`src/rtl/ov5640_cfg_ctrl.sv`:
```
// OV5640 bring-up sequencer: starts the power-up block, then walks the register
// init table from an external ROM, issuing SCCB writes with delay, retry and timeout handling.
module ov5640_cfg_ctrl #(
    parameter int TABLE_LEN   = 256,
    parameter int IDX_W       = 8,
    parameter int CLK_PER_MS  = 100000,
    parameter int MAX_RETRY   = 3,
    parameter int TIMEOUT_CYC = 1000000
) (
    input  logic             sys_clk,
    input  logic             sys_rst,
    input  logic             cfg_start,
    output logic             ov5640_setup_start,
    input  logic             ov5640_setup_done,
    output logic [IDX_W-1:0] rom_addr,
    input  logic [23:0]      rom_data,
    output logic             sccb_req,
    input  logic             sccb_ready,
    output logic [15:0]      sccb_addr,
    output logic [7:0]       sccb_wdata,
    input  logic             sccb_done,
    input  logic             sccb_nack,
    output logic             cfg_busy,
    output logic             cfg_done,
    output logic             cfg_error,
    output logic [IDX_W-1:0] cfg_err_idx
);

    localparam int CNT_MAX = (CLK_PER_MS > TIMEOUT_CYC) ? CLK_PER_MS : TIMEOUT_CYC;
    localparam int CNT_W   = (CNT_MAX < 2) ? 1 : $clog2(CNT_MAX);
    localparam int RETRY_W = (MAX_RETRY < 1) ? 1 : $clog2(MAX_RETRY + 1);

    typedef enum logic [3:0] {
        S_IDLE,
        S_WAIT_SETUP,
        S_FETCH,
        S_DECODE,
        S_ISSUE,
        S_WAIT_DONE,
        S_DELAY,
        S_NEXT,
        S_DONE,
        S_ERROR
    } state_t;

    state_t             state_q, state_d;
    logic [IDX_W-1:0]   idx_q, idx_d;
    logic [IDX_W-1:0]   rom_addr_q, rom_addr_d;
    logic [15:0]        sccb_addr_q, sccb_addr_d;
    logic [7:0]         sccb_wdata_q, sccb_wdata_d;
    logic [RETRY_W-1:0] retry_q, retry_d;
    logic [7:0]         ms_q, ms_d;
    logic [CNT_W-1:0]   cyc_q, cyc_d;
    logic               setup_start_q, setup_start_d;
    logic [IDX_W-1:0]   err_idx_q, err_idx_d;

    always_ff @(posedge sys_clk or posedge sys_rst) begin
        if (sys_rst) begin
            state_q       <= S_IDLE;
            idx_q         <= '0;
            rom_addr_q    <= '0;
            sccb_addr_q   <= '0;
            sccb_wdata_q  <= '0;
            retry_q       <= '0;
            ms_q          <= '0;
            cyc_q         <= '0;
            setup_start_q <= 1'b0;
            err_idx_q     <= '0;
        end else begin
            state_q       <= state_d;
            idx_q         <= idx_d;
            rom_addr_q    <= rom_addr_d;
            sccb_addr_q   <= sccb_addr_d;
            sccb_wdata_q  <= sccb_wdata_d;
            retry_q       <= retry_d;
            ms_q          <= ms_d;
            cyc_q         <= cyc_d;
            setup_start_q <= setup_start_d;
            err_idx_q     <= err_idx_d;
        end
    end

    always_comb begin
        state_d       = state_q;
        idx_d         = idx_q;
        rom_addr_d    = rom_addr_q;
        sccb_addr_d   = sccb_addr_q;
        sccb_wdata_d  = sccb_wdata_q;
        retry_d       = retry_q;
        ms_d          = ms_q;
        cyc_d         = cyc_q;
        setup_start_d = setup_start_q;
        err_idx_d     = err_idx_q;

        unique case (state_q)
            S_IDLE: begin
                if (cfg_start) begin
                    setup_start_d = 1'b1;
                    state_d       = S_WAIT_SETUP;
                end
            end
            S_WAIT_SETUP: begin
                if (ov5640_setup_done) begin
                    idx_d      = '0;
                    rom_addr_d = '0;
                    state_d    = S_FETCH;
                end
            end
            // rom_addr already holds idx; data is valid in DECODE
            S_FETCH: state_d = S_DECODE;
            S_DECODE: begin
                if (rom_data[23:8] == 16'hFFFF) begin
                    ms_d    = rom_data[7:0];
                    cyc_d   = '0;
                    state_d = (rom_data[7:0] == 8'd0) ? S_NEXT : S_DELAY;
                end else begin
                    sccb_addr_d  = rom_data[23:8];
                    sccb_wdata_d = rom_data[7:0];
                    retry_d      = '0;
                    state_d      = S_ISSUE;
                end
            end
            S_ISSUE: begin
                if (sccb_ready) begin
                    cyc_d   = '0;
                    state_d = S_WAIT_DONE;
                end
            end
            S_WAIT_DONE: begin
                cyc_d = cyc_q + CNT_W'(1);
                // a done pulse on the timeout cycle still counts as a completion
                if (sccb_done) begin
                    if (!sccb_nack) begin
                        state_d = S_NEXT;
                    end else if (retry_q < RETRY_W'(MAX_RETRY)) begin
                        retry_d = retry_q + RETRY_W'(1);
                        state_d = S_ISSUE;
                    end else begin
                        err_idx_d = idx_q;
                        state_d   = S_ERROR;
                    end
                end else if (cyc_q == CNT_W'(TIMEOUT_CYC - 1)) begin
                    err_idx_d = idx_q;
                    state_d   = S_ERROR;
                end
            end
            S_DELAY: begin
                if (cyc_q == CNT_W'(CLK_PER_MS - 1)) begin
                    cyc_d = '0;
                    ms_d  = ms_q - 8'd1;
                    if (ms_q == 8'd1) state_d = S_NEXT;
                end else begin
                    cyc_d = cyc_q + CNT_W'(1);
                end
            end
            S_NEXT: begin
                if (idx_q == IDX_W'(TABLE_LEN - 1)) begin
                    state_d = S_DONE;
                end else begin
                    idx_d      = idx_q + IDX_W'(1);
                    rom_addr_d = idx_q + IDX_W'(1);
                    state_d    = S_FETCH;
                end
            end
            default: ;
        endcase
    end

    assign ov5640_setup_start = setup_start_q;
    assign rom_addr           = rom_addr_q;
    assign sccb_req           = (state_q == S_ISSUE);
    assign sccb_addr          = sccb_addr_q;
    assign sccb_wdata         = sccb_wdata_q;
    assign cfg_busy           = !(state_q inside {S_IDLE, S_DONE, S_ERROR});
    assign cfg_done           = (state_q == S_DONE);
    assign cfg_error          = (state_q == S_ERROR);
    assign cfg_err_idx        = err_idx_q;

endmodule

```
`config.mk`:
```
export PLATFORM = ihp-sg13g2
export DESIGN_NAME = ov5640_cfg_ctrl
export DESIGN_NICKNAME = d
export VERILOG_FILES = /design/src/rtl/ov5640_cfg_ctrl.sv
export SDC_FILE = /design/constraint.sdc
export NUM_CORES = 1
export LEC_CHECK = 0
export ABC_CLOCK_PERIOD_IN_PS = 2500
export BUFFER_PORTS_ARGS = -buffer_cell sg13g2_buf_4
export CORE_MARGIN = 22
export CORE_UTILIZATION = 40
export DETAILED_ROUTE_END_ITERATION = 10
export SYNTH_ARGS = -nofsm -noshare
export SYNTH_HDL_FRONTEND = slang
export SYNTH_SLANG_ARGS = --single-unit
```
`constraint.sdc`:
```
create_clock -name sys_clk -period 2.5 [get_ports sys_clk]
set_input_delay 0.125 -clock sys_clk [delete_from_list [all_inputs] [get_ports sys_clk]]
set_output_delay 0.125 -clock sys_clk [all_outputs]
set_load 0.005 [all_outputs]
```
`ihp-sg13g2_excerpts/config.mk`:
```
# Excerpt of ihp-sg13g2/config.mk
# A value set with ?= is a default, which the design's own settings replace.
export DONT_USE_CELLS += \
sg13g2_lgcp_1 \
sg13g2_sighold \
sg13g2_slgcp_1 \
sg13g2_dfrbp_2
export CORE_MARGIN ?= 17.5
export PLACE_DENSITY ?= 0.65
export MIN_ROUTING_LAYER    ?= Metal2
export MAX_ROUTING_LAYER    ?= Metal5
```
`ihp-sg13g2_excerpts/tech.lef`:
```
# Excerpt of ihp-sg13g2/lef/sg13g2_tech.lef
LAYER Metal1
  TYPE ROUTING ;
  DIRECTION HORIZONTAL ;
  PITCH 0.42 ;
  WIDTH 0.16 ;
END Metal1
LAYER Metal2
  TYPE ROUTING ;
  DIRECTION VERTICAL ;
  PITCH 0.48 ;
  WIDTH 0.20 ;
END Metal2
LAYER Metal3
  TYPE ROUTING ;
  DIRECTION HORIZONTAL ;
  PITCH 0.42 ;
  WIDTH 0.20 ;
END Metal3
LAYER Metal4
  TYPE ROUTING ;
  DIRECTION VERTICAL ;
  PITCH 0.48 ;
  WIDTH 0.20 ;
END Metal4
LAYER Metal5
  TYPE ROUTING ;
  DIRECTION HORIZONTAL ;
  PITCH 0.42 ;
  WIDTH 0.20 ;
END Metal5
# Excerpt of ihp-sg13g2/lef/sg13g2_stdcell.lef
SITE CoreSite
  CLASS CORE ;
  SIZE 0.48 BY 3.78 ;
END CoreSite
```
`ihp-sg13g2_excerpts/setRC.tcl`:
```
# Excerpt of ihp-sg13g2/setRC.tcl
# kohm/um and pF/um, for estimates until the routed wires are extracted.
set_layer_rc -layer Metal2 -resistance 2.53519E-03 -capacitance 1.69121E-04
set_layer_rc -layer Metal3 -resistance 1.54329E-03 -capacitance 1.82832E-04
set_layer_rc -layer Metal4 -resistance 6.31424E-04 -capacitance 1.66454E-04
set_layer_rc -layer Metal5 -resistance 6.84051E-04 -capacitance 8.57431E-05
set_wire_rc -signal -resistance 2.07259E-03 -capacitance 1.73072E-04
set_wire_rc -clock -resistance 2.48603E-03 -capacitance 1.44812E-04
```
`ihp-sg13g2_excerpts/cells.lib`:
```
/* Excerpt of the cell library that the flow read, with its values unchanged. It holds, for a
   selection of cell families, the type with the most total area after synthesis of run 1. Some
   cells of the worst setup path after layout of run 1 are included. Delay tables are given for some
   arcs of that path. The other tables are samples, cut to their first index points. Other cells,
   attributes and tables are omitted. */
/* ihp-sg13g2/lib/sg13g2_stdcell_typ_1p20V_25C.lib */
library (sg13g2_stdcell_typ_1p20V_25C) {
  delay_model : table_lookup;
  capacitive_load_unit (1,pf);
  leakage_power_unit : "1pW";
  time_unit : "1ns";
  voltage_unit : "1V";
  nom_temperature : 25;
  nom_voltage : 1.2;
  operating_conditions (sg13g2_stdcell_typ_1p20V_25C) {
    process : 1;
    temperature : 25;
    voltage : 1.2;
  }
  power_lut_template (POWER_7x7ds1) {
    variable_1 : input_transition_time;
    variable_2 : total_output_net_capacitance;
  }
  lu_table_template (TIMING_DELAY_7x7ds1) {
    variable_1 : input_net_transition;
    variable_2 : total_output_net_capacitance;
  }
  power_lut_template (passive_POWER_7x1ds1) {
    variable_1 : input_transition_time;
  }
  cell (sg13g2_dfrbpq_1) {
    area : 48.9888;
    cell_leakage_power : 510.516;
    pin (Q) {
      direction : "output";
      function : "IQ";
    }
    pin (CLK) {
      direction : "input";
      capacitance : 0.00276968;
      rise_capacitance : 0.00296935;
      fall_capacitance : 0.00253673;
      internal_power () {
        rise_power (passive_POWER_7x1ds1) {
          index_1 ("0.0186, 0.0966, 0.174");
          values ( \
            "0.0110468, 0.0106605, 0.0106869" \
          );
        }
      }
    }
    pin (D) {
      direction : "input";
      capacitance : 0.00141962;
      rise_capacitance : 0.00140953;
      fall_capacitance : 0.00142972;
    }
    pin (RESET_B) {
      direction : "input";
      capacitance : 0.00508666;
      rise_capacitance : 0.00509659;
      fall_capacitance : 0.00507838;
    }
    ff (IQ,IQN) {
      clear : "RESET_B'";
      clocked_on : "CLK";
      next_state : "D";
    }
  }
  cell (sg13g2_dlygate4sd3_1) {
    area : 16.3296;
    pin (X) {
      direction : "output";
      function : "A";
      timing () {
        related_pin : "A";
        timing_sense : positive_unate;
        timing_type : combinational;
        cell_rise (TIMING_DELAY_7x7ds1) {
          index_1 ("0.0186, 0.0966, 0.174, 0.3294, 0.6408, 1.263, 2.5074");
          index_2 ("0.001, 0.0234, 0.039, 0.0648, 0.108, 0.18, 0.3");
          values ( \
            "0.345051, 0.422955, 0.467798, 0.540285, 0.660611, 0.859992, 1.19218", \
            "0.385669, 0.463611, 0.508373, 0.581009, 0.70106, 0.900757, 1.23277", \
            "0.415674, 0.493533, 0.53849, 0.610883, 0.731079, 0.930462, 1.26296", \
            "0.461351, 0.539393, 0.584227, 0.656789, 0.776793, 0.976513, 1.30874", \
            "0.528205, 0.60632, 0.651133, 0.723748, 0.843957, 1.04332, 1.37549", \
            "0.623385, 0.701443, 0.746487, 0.818748, 0.938895, 1.13876, 1.4709", \
            "0.743936, 0.822147, 0.867085, 0.939523, 1.05976, 1.25922, 1.59155" \
          );
        }
      }
    }
    pin (A) {
      direction : "input";
      capacitance : 0.00150175;
      rise_capacitance : 0.00148316;
      fall_capacitance : 0.00152035;
    }
  }
  cell (sg13g2_mux2_1) {
    area : 18.144;
    cell_leakage_power : 246.339;
    pin (X) {
      direction : "output";
      function : "(!S*A0)+(S*A1)";
      internal_power () {
        related_pin : "S";
        rise_power (POWER_7x7ds1) {
          index_1 ("0.0186, 0.0966, 0.174");
          index_2 ("0.001, 0.0234");
          values ( \
            "0.00907677, 0.00945737", \
            "0.00898543, 0.00934673", \
            "0.00895423, 0.00924473" \
          );
        }
      }
    }
    pin (A0) {
      direction : "input";
      capacitance : 0.00278055;
      rise_capacitance : 0.00282301;
      fall_capacitance : 0.00273808;
    }
    pin (A1) {
      direction : "input";
      capacitance : 0.00288461;
      rise_capacitance : 0.0029269;
      fall_capacitance : 0.00284232;
    }
    pin (S) {
      direction : "input";
      capacitance : 0.00505031;
      rise_capacitance : 0.00509659;
      fall_capacitance : 0.00500403;
    }
  }
  cell (sg13g2_nand3_1) {
    area : 9.072;
    pin (Y) {
      direction : "output";
      function : "!(A*B*C)";
      timing () {
        related_pin : "C";
        timing_sense : negative_unate;
        timing_type : combinational;
        cell_fall (TIMING_DELAY_7x7ds1) {
          index_1 ("0.0186, 0.0966, 0.174, 0.3294, 0.6408, 1.263, 2.5074");
          index_2 ("0.001, 0.0234, 0.039, 0.0648, 0.108, 0.18, 0.3");
          values ( \
            "0.0571511, 0.192513, 0.285443, 0.439264, 0.696317, 1.12471, 1.839", \
            "0.0828929, 0.223763, 0.317191, 0.471129, 0.728545, 1.15743, 1.87152", \
            "0.099889, 0.250183, 0.344842, 0.499122, 0.756678, 1.18554, 1.8998", \
            "0.123249, 0.295429, 0.395541, 0.55316, 0.811579, 1.24064, 1.95658", \
            "0.153729, 0.37037, 0.482429, 0.65214, 0.919915, 1.35218, 2.06685", \
            "0.191117, 0.4857, 0.621321, 0.817591, 1.11162, 1.56554, 2.29138", \
            "0.248953, 0.650458, 0.832689, 1.07665, 1.42319, 1.93123, 2.70611" \
          );
        }
      }
    }
    pin (A) {
      direction : "input";
      capacitance : 0.00287977;
      rise_capacitance : 0.00291574;
      fall_capacitance : 0.0028438;
    }
    pin (B) {
      direction : "input";
      capacitance : 0.00300949;
      rise_capacitance : 0.00311491;
      fall_capacitance : 0.00290407;
    }
    pin (C) {
      direction : "input";
      capacitance : 0.00297917;
      rise_capacitance : 0.00310025;
      fall_capacitance : 0.00285809;
    }
  }
  cell (sg13g2_nor2_1) {
    area : 7.2576;
    cell_leakage_power : 82.9235;
    pin (Y) {
      direction : "output";
      function : "!(A+B)";
      timing () {
        related_pin : "B";
        timing_sense : negative_unate;
        timing_type : combinational;
        cell_rise (TIMING_DELAY_7x7ds1) {
          index_1 ("0.0186, 0.0966, 0.174, 0.3294, 0.6408, 1.263, 2.5074");
          index_2 ("0.001, 0.0234, 0.039, 0.0648, 0.108, 0.18, 0.3");
          values ( \
            "0.0354437, 0.167884, 0.257977, 0.406183, 0.654438, 1.06774, 1.75696", \
            "0.0583183, 0.203188, 0.293381, 0.442158, 0.690831, 1.10461, 1.79402", \
            "0.0706742, 0.236449, 0.327929, 0.476635, 0.725244, 1.14, 1.82824", \
            "0.0875366, 0.294866, 0.395804, 0.54924, 0.798443, 1.21217, 1.90141", \
            "0.110238, 0.382659, 0.507416, 0.682432, 0.944948, 1.36212, 2.05097", \
            "0.139966, 0.503209, 0.664244, 0.885028, 1.19355, 1.64636, 2.34522", \
            "0.178398, 0.659607, 0.878351, 1.16965, 1.5666, 2.11326, 2.89652" \
          );
        }
      }
    }
    pin (A) {
      direction : "input";
      capacitance : 0.00304068;
      rise_capacitance : 0.00301218;
      fall_capacitance : 0.00306918;
    }
    pin (B) {
      direction : "input";
      capacitance : 0.00291906;
      rise_capacitance : 0.00299277;
      fall_capacitance : 0.00284534;
    }
  }
  cell (sg13g2_o21ai_1) {
    area : 9.072;
    cell_leakage_power : 126.64;
    pin (Y) {
      direction : "output";
      function : "!((A1+A2)*B1)";
    }
    pin (A1) {
      direction : "input";
      capacitance : 0.00337155;
      rise_capacitance : 0.00346418;
      fall_capacitance : 0.00327892;
    }
    pin (A2) {
      direction : "input";
      capacitance : 0.0033406;
      rise_capacitance : 0.00352754;
      fall_capacitance : 0.00315366;
    }
    pin (B1) {
      direction : "input";
      capacitance : 0.00320963;
      rise_capacitance : 0.00329962;
      fall_capacitance : 0.00311964;
    }
  }
}
```
# Cells and area after synthesis of run 1, for the excerpt's cell types
[synth_cells_by_type]
columns = ["cell_type", "count", "total_area_um2"]
rows = [
  ["dfrbpq_1", 75, 3674.2],
  ["mux2_1", 32, 580.6],
  ["o21ai_1", 34, 308.4],
  ["nor2_1", 34, 246.8],
  ["nand3_1", 16, 145.2],
  ["other types (26)", 192, 1919.4],
  ["total", 383, 6874.5],
]

# Cell delays on the worst setup path of the routed design of run 1
# Extracted parasitics: loads include the wires, and delays are computed at the effective capacitance, not at the whole load.
[layout_path_start]
path_kind = "in2reg"
input_arrival_ns = 0.1250
[layout_path_arcs]
columns = ["cell_type", "pins", "edge_in_out", "input_wire_delay_ns", "in_slew_ns", "output_load_pF", "arc_delay_ns", "out_arrival_ns"]
rows = [
  ["dlygate4sd3_1", "A to X", "rise to rise", 0.0000, 0.0001, 0.0070, 0.3563, 0.4813],
  ["buf_4", "A to X", "rise to rise", 0.0001, 0.0485, 0.0115, 0.0954, 0.5769],
  ["nand4_1", "C to Y", "rise to fall", 0.0001, 0.0298, 0.0071, 0.1315, 0.7086],
  ["or4_1", "B to X", "fall to fall", 0.0001, 0.1113, 0.0180, 0.2774, 0.9860],
  ["a221oi_1", "A2 to Y", "fall to rise", 0.0004, 0.0924, 0.0343, 0.4440, 1.4305],
  ["buf_1", "A to X", "rise to rise", 0.0006, 0.4771, 0.0251, 0.2292, 1.6603],
  ["buf_1", "A to X", "rise to rise", 0.0003, 0.1118, 0.0216, 0.1482, 1.8088],
  ["nand3_1", "C to Y", "rise to fall", 0.0001, 0.0960, 0.0055, 0.1109, 1.9198],
  ["xor2_1", "B to X", "fall to fall", 0.0000, 0.0781, 0.0045, 0.1145, 2.0343],
  ["nor2_1", "B to Y", "fall to rise", 0.0000, 0.0558, 0.0017, 0.0505, 2.0848],
]
[layout_capture]
t_arrival_ns = 2.0848
required_time_ns = 2.7135
slack_ns = 0.6286

==> impl_metrics.json, run 1 <==
{
  "cts_tree": "built",
  "setup_tns_ns": 0,
  "r2r-end": "cyc_q[2]",
  "n_fill_cell": 923,
  "grt_pass1_wl_microns": 22500,
  "metal4_length_microns": 310,
  "avgRoutedWirePerCell_microns": 27.59,
  "grt_util_metal4": 0.001185,
  "crit_start": "rom_data[13]",
  "core_area_sq_mm": 0.01678,
  "drtIter0Drc": 199,
  "total_power_mw": 2.494,
  "r2r_slack_ns": 0.69,
  "crit_chain": "dlygate4sd3_1 -> buf_4 -> nand4_1 -> or4_1 -> a221oi_1 -> buf_1 -> buf_1 -> nand3_1 -> xor2_1 -> nor2_1",
  "regArea_sq_mm": 0.003674,
  "synth-main-ff-cell": "dfrbpq_1",
  "drt-metal2-wl_microns": 7885,
  "nets": 542,
  "die_w_microns": 175.1,
  "clk_pin_slew_ns": 0.04,
  "slowest_delay_ns": 0.44,
  "setup_slack_ns": 0.6287,
  "multiInputGateArea_sq_mm": 0.002968,
  "post-cts-setup-buffer-count": 0,
  "synthCells": 383,
  "place.port_buffers": 75,
  "min_delay_path_depth": 5,
  "cts_resized": 0,
  "crit_path_end_kind": "register",
  "dp_hpwl_microns": 10600,
  "use_metal3": 0.09888,
  "dp.cells": 467,
  "hold_class": "primary input to register",
  "powerDensity_mw_per_mm2": 282.0,
  "clock_latency_ns": 0.34,
  "reg2reg_from": "state_q[0]",
  "setup.worst_path.start_class": "primary input",
  "dr.pass1.iters": 4,
  "finClkSkew_ns": 0.003683,
  "drv_fanout": 1,
  "cts-root-buf": "buf_4",
  "hold_start": "sccb_nack",
  "place.gp.congestion": 0.5180,
  "top_usage_layer": "Metal2",
  "max_freq_ghz": 0.5344,
  "ios": 76,
  "critPathKind": "primary input to register",
  "ys_types": 31,
  "mostFrequentLayoutCell": "buf_4",
  "synth_warnings": 1,
  "synthesis.nets": 414,
  "max-vdd-ir-drop_uv": 7627,
  "grt_overflow": 0,
  "fin_cells": 514,
  "fin_area_sq_mm": 0.008843,
  "synth_seq_cells": 75,
  "violations": "fanout limit",
  "grt_pass1_vias": 3363,
  "worst_pin_slew_ns": 0.6071,
  "p_leak_nw": 560.7,
  "grt_usage": 0.06532,
  "clock-sinks": 75,
  "critPathRequiredTime_ns": 2.71,
  "crit_fanout": 8,
  "cp_common_cell": "buf_1",
  "vias": 3170,
  "max_cap_violations": 0,
  "hold_viol": 0,
  "totalWireLength_microns": 14180,
  "start_util": 0.4097,
  "route.detailed.drc": 0,
  "rsz0062_at_grt": "false",
  "post-place-ws_ns": 0.6288,
  "relSlewSlack": 0.7579,
  "run_status": "finished with violations",
  "crit_arrival_ns": 2.08,
  "taps": 0,
  "dr_wl_metal3_microns": 5986,
  "grt_max_degree": 17,
  "die-area_sq_mm": 0.03066,
  "drv_slew": 0,
  "drtAntennaViolNets": 0,
  "antenna_found_initial": 0,
  "detail_route.vias_per_cell": 6.167,
  "clock_path_buffers": 2,
  "antenna_cells": 0,
  "rr_worst_depth": 9,
  "cts_inserted_buffers": 17,
  "ctsHtreeMaxLevel": 4,
  "synth_area_sq_mm": 0.006875,
  "grtUsagemetal2": 0.1697,
  "min_period_ns": 1.871,
  "layout_common_cells": "buf_4 (76), dfrbpq_1 (75), nor2_1 (34), o21ai_1 (34), mux2_1 (32)",
  "hold_slack_ns": 0.09210,
  "drive_gt1_frac": 0.1868,
  "setup_viol": 0,
  "syn2layout_area_growth_pct": 28.64,
  "std_cell_rows": 34,
  "ys_seq_area_frac": 0.5345,
  "finish.utilization": 0.5270,
  "post-route-period-util": 0.7485,
  "hold_end": "retry_q[0]",
  "crit_slowest_cell": "a221oi_1",
  "die_h_microns": 175.1,
  "place_area_sq_mm": 0.008016,
  "syn_avg_cell_area_sq_um": 17.95
}
## report_power, final
group	switching (mW)	internal [mW]	total, mW
Sequential	0	1.60	1.60
Combinational	0.0332	0.0477	0.0810
Clock	0.327	0.488	0.815
Total	0.360	2.13	2.49
## registers in the layout, indices dropped and copies added, names as in the netlist
name and flops:
ms_q 8, state_q 4, retry_q 2, ov5640_setup_start 1, cfg_err_idx 8, sccb_addr 16
rom_addr 8, sccb_wdata 8, cyc_q 20
## worst max-delay path: cells and delay by family
family | cells | cell delay, ns
AOI/OAI and AO/OA | 1 | 0.44
xor gates and xnor gates | 1 | 0.11
buffers and inverters | 4 | 0.84
and+or+nand+nor | 4 | 0.57
## per-layer routing
layer,share of wire,up-vias
Metal3,0.42,48
Metal4,0.022,0
Metal2,0.56,1461
Metal5,0,-
Metal1,-,1661
## how the worst max path moves through the flow
stage / to / depth (start not counted) / slack, ns
after global placement: cyc_q[2] / 9 / 0.74
after detailed placement: cyc_q[2] / 9 / 0.63
after CTS: cyc_q[2] / 10 / 0.63
final: cyc_q[2] / 10 / 0.63
after floorplan: cfg_err_idx[0] / 1 / 0.86
after global routing: cyc_q[2] / 10 / 0.49
## layout make-up
type,count,area share
Inverter,15,0.009233
Sequential cell,75,0.4155
Multi-Input combinational cell,274,0.3357
Clock buffer,17,0.04432
Clock inverter,5,0.003078
Timing Repair Buffer,128,0.1922
## cell usage after synthesis, types with 6 or more instances
cell type  instances  share of area
dfrbpq_1          75           0.53
nor2_1            34          0.036
o21ai_1           34          0.045
mux2_1            32          0.084
nand2_1           25          0.026
nand4_1           17          0.027
nand3_1           16          0.021
and2_1            15          0.020
inv_1             15          0.012
xor2_1            14          0.030
a21oi_1           12          0.016
buf_1             12          0.013
nand2b_1          11          0.015
nor3_1             9          0.012
and3_1             7          0.013
buf_2              7         0.0092
xnor2_1            7          0.015
a21o_1             6          0.011
a22oi_1            6         0.0095
nor4_1             6         0.0095
## cell families after synthesis
family / share of synthesized area
AOI/OAI and AO/OA: 0.08970
xor gates and xnor gates: 0.04434
buffers and inverters: 0.03378
DFF: 0.5345
muxes: 0.08446
and+or+nand+nor: 0.2133
## what timing repair did
item	4_1_cts	5_1_grt
hold buffers	25	0
setup endpoints to repair	0	0
endpoints found under the hold margin	25	0
(Power assumes the default switching activity.)
==> inputs of run 2 (changes only) <==
ABC_CLOCK_PERIOD_IN_PS = 1850   (was 2500)
clock period = 1.85 ns   (was 2.5 ns; I/O delays follow)
==> impl_metrics.json, run 2 (synthesis results as in run 1) <==
{
  "rr_worst_depth": 6,
  "crit_arrival_ns": 1.86,
  "max_freq_ghz": 0.6122,
  "crit_fanout": 8,
  "powerDensity_mw_per_mm2": 378.5,
  "largest_register_ff_count": 20,
  "clock_latency_ns": 0.33,
  "post-route-period-util": 0.8829,
  "antenna_cells": 0,
  "avgRoutedWirePerCell_microns": 26.75,
  "grt_pass1_vias": 3277,
  "multiInputGateArea_sq_mm": 0.002968,
  "drtIter0Drc": 138,
  "worst_pin_slew_ns": 0.3599,
  "drv_slew": 0,
  "dr_wl_metal3_microns": 5994,
  "grt_max_degree": 17,
  "antenna_found_initial": 0,
  "mostFrequentLayoutCell": "buf_4",
  "route.detailed.drc": 0,
  "setup_tns_ns": 0,
  "crit_start": "rom_data[12]",
  "endpoint": "cyc_q[9]",
  "ctsHtreeMaxLevel": 4,
  "drt-metal2-wl_microns": 7747,
  "die_w_microns": 175.1,
  "cts_tree": "built",
  "regArea_sq_mm": 0.003674,
  "reg2reg_from": "rom_addr[1]",
  "drive_gt1_frac": 0.1916,
  "finClkSkew_ns": 0.003875,
  "clk_pin_slew_ns": 0.04,
  "layout_common_cells": "buf_4 (76), dfrbpq_1 (75), nor2_1 (34), o21ai_1 (34)",
  "setup_slack_ns": 0.2166,
  "critPathRequiredTime_ns": 2.07,
  "crit_path_end_kind": "register",
  "cts-root-buf": "buf_4",
  "dp_hpwl_microns": 10460,
  "place.gp.congestion": 0.5168,
  "nets": 550,
  "cts_resized": 0,
  "drtAntennaViolNets": 0,
  "r2r-end": "rom_addr[6]",
  "post-place-ws_ns": 0.1514,
  "relSlewSlack": 0.8565,
  "setup.worst_path.start_class": "primary input",
  "hold_viol": 0,
  "regMostFlops": "cyc_q",
  "std_cell_rows": 34,
  "max_cap_violations": 0,
  "detail_route.vias_per_cell": 6.232,
  "min_delay_path_depth": 5,
  "start_util": 0.4097,
  "p_leak_nw": 555.6,
  "core_area_sq_mm": 0.01678,
  "n_fill_cell": 918,
  "r2r_slack_ns": 0.33,
  "taps": 0,
  "violations": "fanout limit",
  "dr.pass1.iters": 4,
  "run_status": "finished with violations",
  "finish.utilization": 0.5309,
  "rsz0062_at_grt": "false",
  "min_period_ns": 1.633,
  "setup_viol": 0,
  "grt_overflow": 0,
  "clock_path_buffers": 2,
  "vias": 3253,
  "drv_fanout": 1,
  "max-vdd-ir-drop_uv": 3822,
  "grt_usage": 0.06304,
  "cts_inserted_buffers": 17,
  "ios": 76,
  "grt_pass1_wl_microns": 22020,
  "die_h_microns": 175.1,
  "clock-sinks": 75,
  "critPathKind": "primary input to register",
  "die-area_sq_mm": 0.03066,
  "syn2layout_area_growth_pct": 29.59,
  "place.port_buffers": 75,
  "metal4_length_microns": 216,
  "hold_class": "primary input to register",
  "top_layer_used": "Metal5",
  "totalWireLength_microns": 13960,
  "fin_area_sq_mm": 0.008909,
  "place_area_sq_mm": 0.008065
}
[run 2: cell count changes in the layout (fill, tap and decap cells not counted)]
cell,before,now
buf_1,28,32
buf_2,0,4
[run 2: worst min path at each step]
stage                                    end  slack [ns]               start
after floorplan           ov5640_setup_start        0.22           cfg_start
after global placement    ov5640_setup_start        0.28  ov5640_setup_start
after detailed placement  ov5640_setup_start        0.28  ov5640_setup_start
after CTS                         retry_q[0]        0.04           sccb_nack
after global routing              retry_q[0]        0.07           sccb_nack
final                             retry_q[0]        0.05           sccb_nack
[run 2: per-layer routing]
layer | track usage | up-vias
Metal5 | 0 | -
Metal4 | 0 | 4
Metal3 | 0.09741 | 51
Metal2 | 0.1623 | 1512
Metal1 | - | 1686
[run 2: area by class of cell]
cell class | instances | share of cell area
sequential | 75 | 0.4124
multi-input combinational | 274 | 0.3332
timing repair buffer | 136 | 0.1982
clock buffer | 17 | 0.04399
inverter | 15 | 0.009165
clock inverter | 5 | 0.003055
[run 2: report_power, final]
group	switching, mW	internal (mW)
clock	0.444	0.659
combinational	0.0446	0.0643
sequential	0	2.16
[run 2: repair_timing]
action | CTS | global route
setup buffers | 0 | 2
endpoints found under the hold margin | 29 | 0
endpoints found under the setup margin | 0 | 4
hold buffers | 25 | 0
[run 2: through the flow]
stage	instances	hold slack [ns]	power [mW]
after floorplan	383	0.2168	2.204
after global placement	473	0.2752	2.255
after detailed placement	473	0.2782	2.256
after CTS	520	0.04025	3.398
after global routing	522	0.06602	3.463
final	522	0.05204	3.372
[run 2: worst max-delay path: stages]
cell           delay (ns)
dlygate4sd3_1        0.36
buf_4                0.10
nand4_1              0.14
or4_1                0.29
a221oi_1             0.19
buf_2                0.14
buf_1                0.17
nand4_1              0.17
xnor2_1              0.12
and2_1               0.08
==> inputs of run 3 (changes only) <==
CORE_ASPECT_RATIO = 1.2   (was not set)
CORE_MARGIN = 25   (was 22)
CORE_UTILIZATION = 55   (was 40)
PLACE_DENSITY = 0.81   (was not set)
==> impl_metrics.json, run 3 (synthesis results as in run 1) <==
{
  "mostFrequentLayoutCell": "buf_4",
  "die_w_microns": 152.1,
  "place_area_sq_mm": 0.008056,
  "grt_usage": 0.07825,
  "rr_worst_depth": 7,
  "crit_path_end_kind": "register",
  "drtIter0Drc": 243,
  "dr_wl_metal3_microns": 5529,
  "syn2layout_area_growth_pct": 29.69,
  "drv_fanout": 1,
  "regArea_sq_mm": 0.003674,
  "n_fill_cell": 516,
  "drv_slew": 0,
  "drive_gt1_frac": 0.1927,
  "cts_tree": "built",
  "critPathKind": "primary input to register",
  "min_period_ns": 1.576,
  "grt_pass1_wl_microns": 23130,
  "dr.pass1.iters": 4,
  "violations": "fanout limit",
  "run_status": "finished with violations",
  "critPathRequiredTime_ns": 2.06,
  "p_leak_nw": 283.9,
  "cts_resized": 0,
  "clock_latency_ns": 0.33,
  "drt-metal2-wl_microns": 8638,
  "clock-sinks": 75,
  "setup_viol": 0,
  "grt_pass1_vias": 3371,
  "hold_start": "sccb_nack",
  "largest_register_ff_count": 20,
  "setup_tns_ns": 0,
  "worst_pin_slew_ns": 0.6106,
  "die_h_microns": 172.5,
  "fin_area_sq_mm": 0.008916,
  "nets": 547,
  "hold_slack_ns": 0.09344,
  "antenna_cells": 0,
  "clock_path_buffers": 2,
  "cts_inserted_buffers": 17,
  "grt_overflow": 0,
  "cts-root-buf": "buf_4",
  "drtAntennaViolNets": 0,
  "multiInputGateArea_sq_mm": 0.002968,
  "powerDensity_mw_per_mm2": 376.9,
  "finClkSkew_ns": 0.004002,
  "clk_pin_slew_ns": 0.03,
  "crit_arrival_ns": 1.78,
  "regMostFlops": "cyc_q",
  "hold_end": "retry_q[0]",
  "place.gp.congestion": 0.5467,
  "setup.worst_path.start_class": "primary input",
  "crit_slowest_cell": "dlygate4sd3_1",
  "dp_hpwl_microns": 10760,
  "min_delay_path_depth": 5,
  "relSlewSlack": 0.7565,
  "start_util": 0.5612,
  "hold_class": "primary input to register",
  "std_cell_rows": 32,
  "reg2reg_from": "state_q[2]",
  "die-area_sq_mm": 0.02623,
  "fin_cells": 519,
  "hold_viol": 0,
  "totalWireLength_microns": 14660,
  "dp.cells": 470,
  "metal4_length_microns": 495,
  "ios": 76,
  "crit_fanout": 8,
  "post-route-period-util": 0.8516,
  "r2r_slack_ns": 0.29,
  "route.detailed.drc": 0,
  "slowest_delay_ns": 0.36,
  "grt_max_degree": 17,
  "detail_route.vias_per_cell": 6.387,
  "r2r-end": "ms_q[7]",
  "avgRoutedWirePerCell_microns": 28.25,
  "vias": 3315,
  "place.port_buffers": 75,
  "antenna_found_initial": 0,
  "ctsHtreeMaxLevel": 4,
  "max-vdd-ir-drop_uv": 4155,
  "max_cap_violations": 0,
  "core_area_sq_mm": 0.01225,
  "max_freq_ghz": 0.6347,
  "taps": 0,
  "layout_common_cells": "buf_4 (76), dfrbpq_1 (75), nor2_1 (34), o21ai_1 (34), mux2_1 (32)",
  "rsz0062_at_grt": "false",
  "crit_chain": "dlygate4sd3_1 -> buf_4 -> nand4_1 -> or4_1 -> a221oi_1 -> buf_2 -> buf_2 -> nand4_1 -> xor2_1 -> nor2_1"
}
run 3: changes by cell type in the layout (fill, tap and decap cells not counted), sizes merged:
cell,before,now
buf,128,125
run 3: worst max path at each step:
stage | from | end | slack [ns]
finish | rom_data[10] | cyc_q[11] | 0.27
global route | cyc_q[0] | cfg_err_idx[2] | 0.16
floorplan | sys_rst | cfg_err_idx[0] | 0.25
global placement | rom_data[15] | cyc_q[9] | 0.18
detailed placement | rom_data[15] | cyc_q[9] | 0.14
CTS | rom_data[15] | cyc_q[11] | 0.11
run 3: worst max-delay path, delay by kind of cell:
kind            cells  cell delay (ns)
compound gates      1             0.16
xor+xnor            1             0.13
buf+inv             4             0.74
simple gates        4             0.67
run 3: per-stage QoR:
step | setup slack, ns | power, mW | utilization
2_1_floorplan | 0.2452 | 2.204 | -
3_3_place_gp | 0.1769 | 2.254 | 0.6576
3_5_place_dp | 0.1367 | 2.256 | 0.6576
4_1_cts | 0.1097 | 3.372 | 0.7251
5_1_grt | 0.1605 | 3.452 | 0.7278
6_report | 0.2745 | 3.361 | 0.7278
run 3: repair_timing:
item                                    in CTS  in global routing
endpoints found under the setup margin       0                  2
hold buffers                                25                  0
setup buffers                                0                  2
hold endpoints to repair                    28                  0
run 3: layer usage:
metal   GRT usage  vias to the layer above  part of all wire
Metal3     0.1007                       78              0.38
Metal4          0                        0             0.034
Metal5          0                        -                 0
Metal2     0.2304                     1554              0.59
Metal1          -                     1683                 -
run 3: report_power, final:
part	internal (mW)	switching, mW
Combinational	0.0645	0.0455
Sequential	2.16	0
Clock	0.659	0.433
run 3: area by class of cell:
cell class	count	share of cell area
clock buffers	17	0.04396
clock inverters	5	0.003053
inverters	15	0.009158
multi-input cells	274	0.3329
flip-flops and latches	75	0.4121
repair buffers	133	0.1988
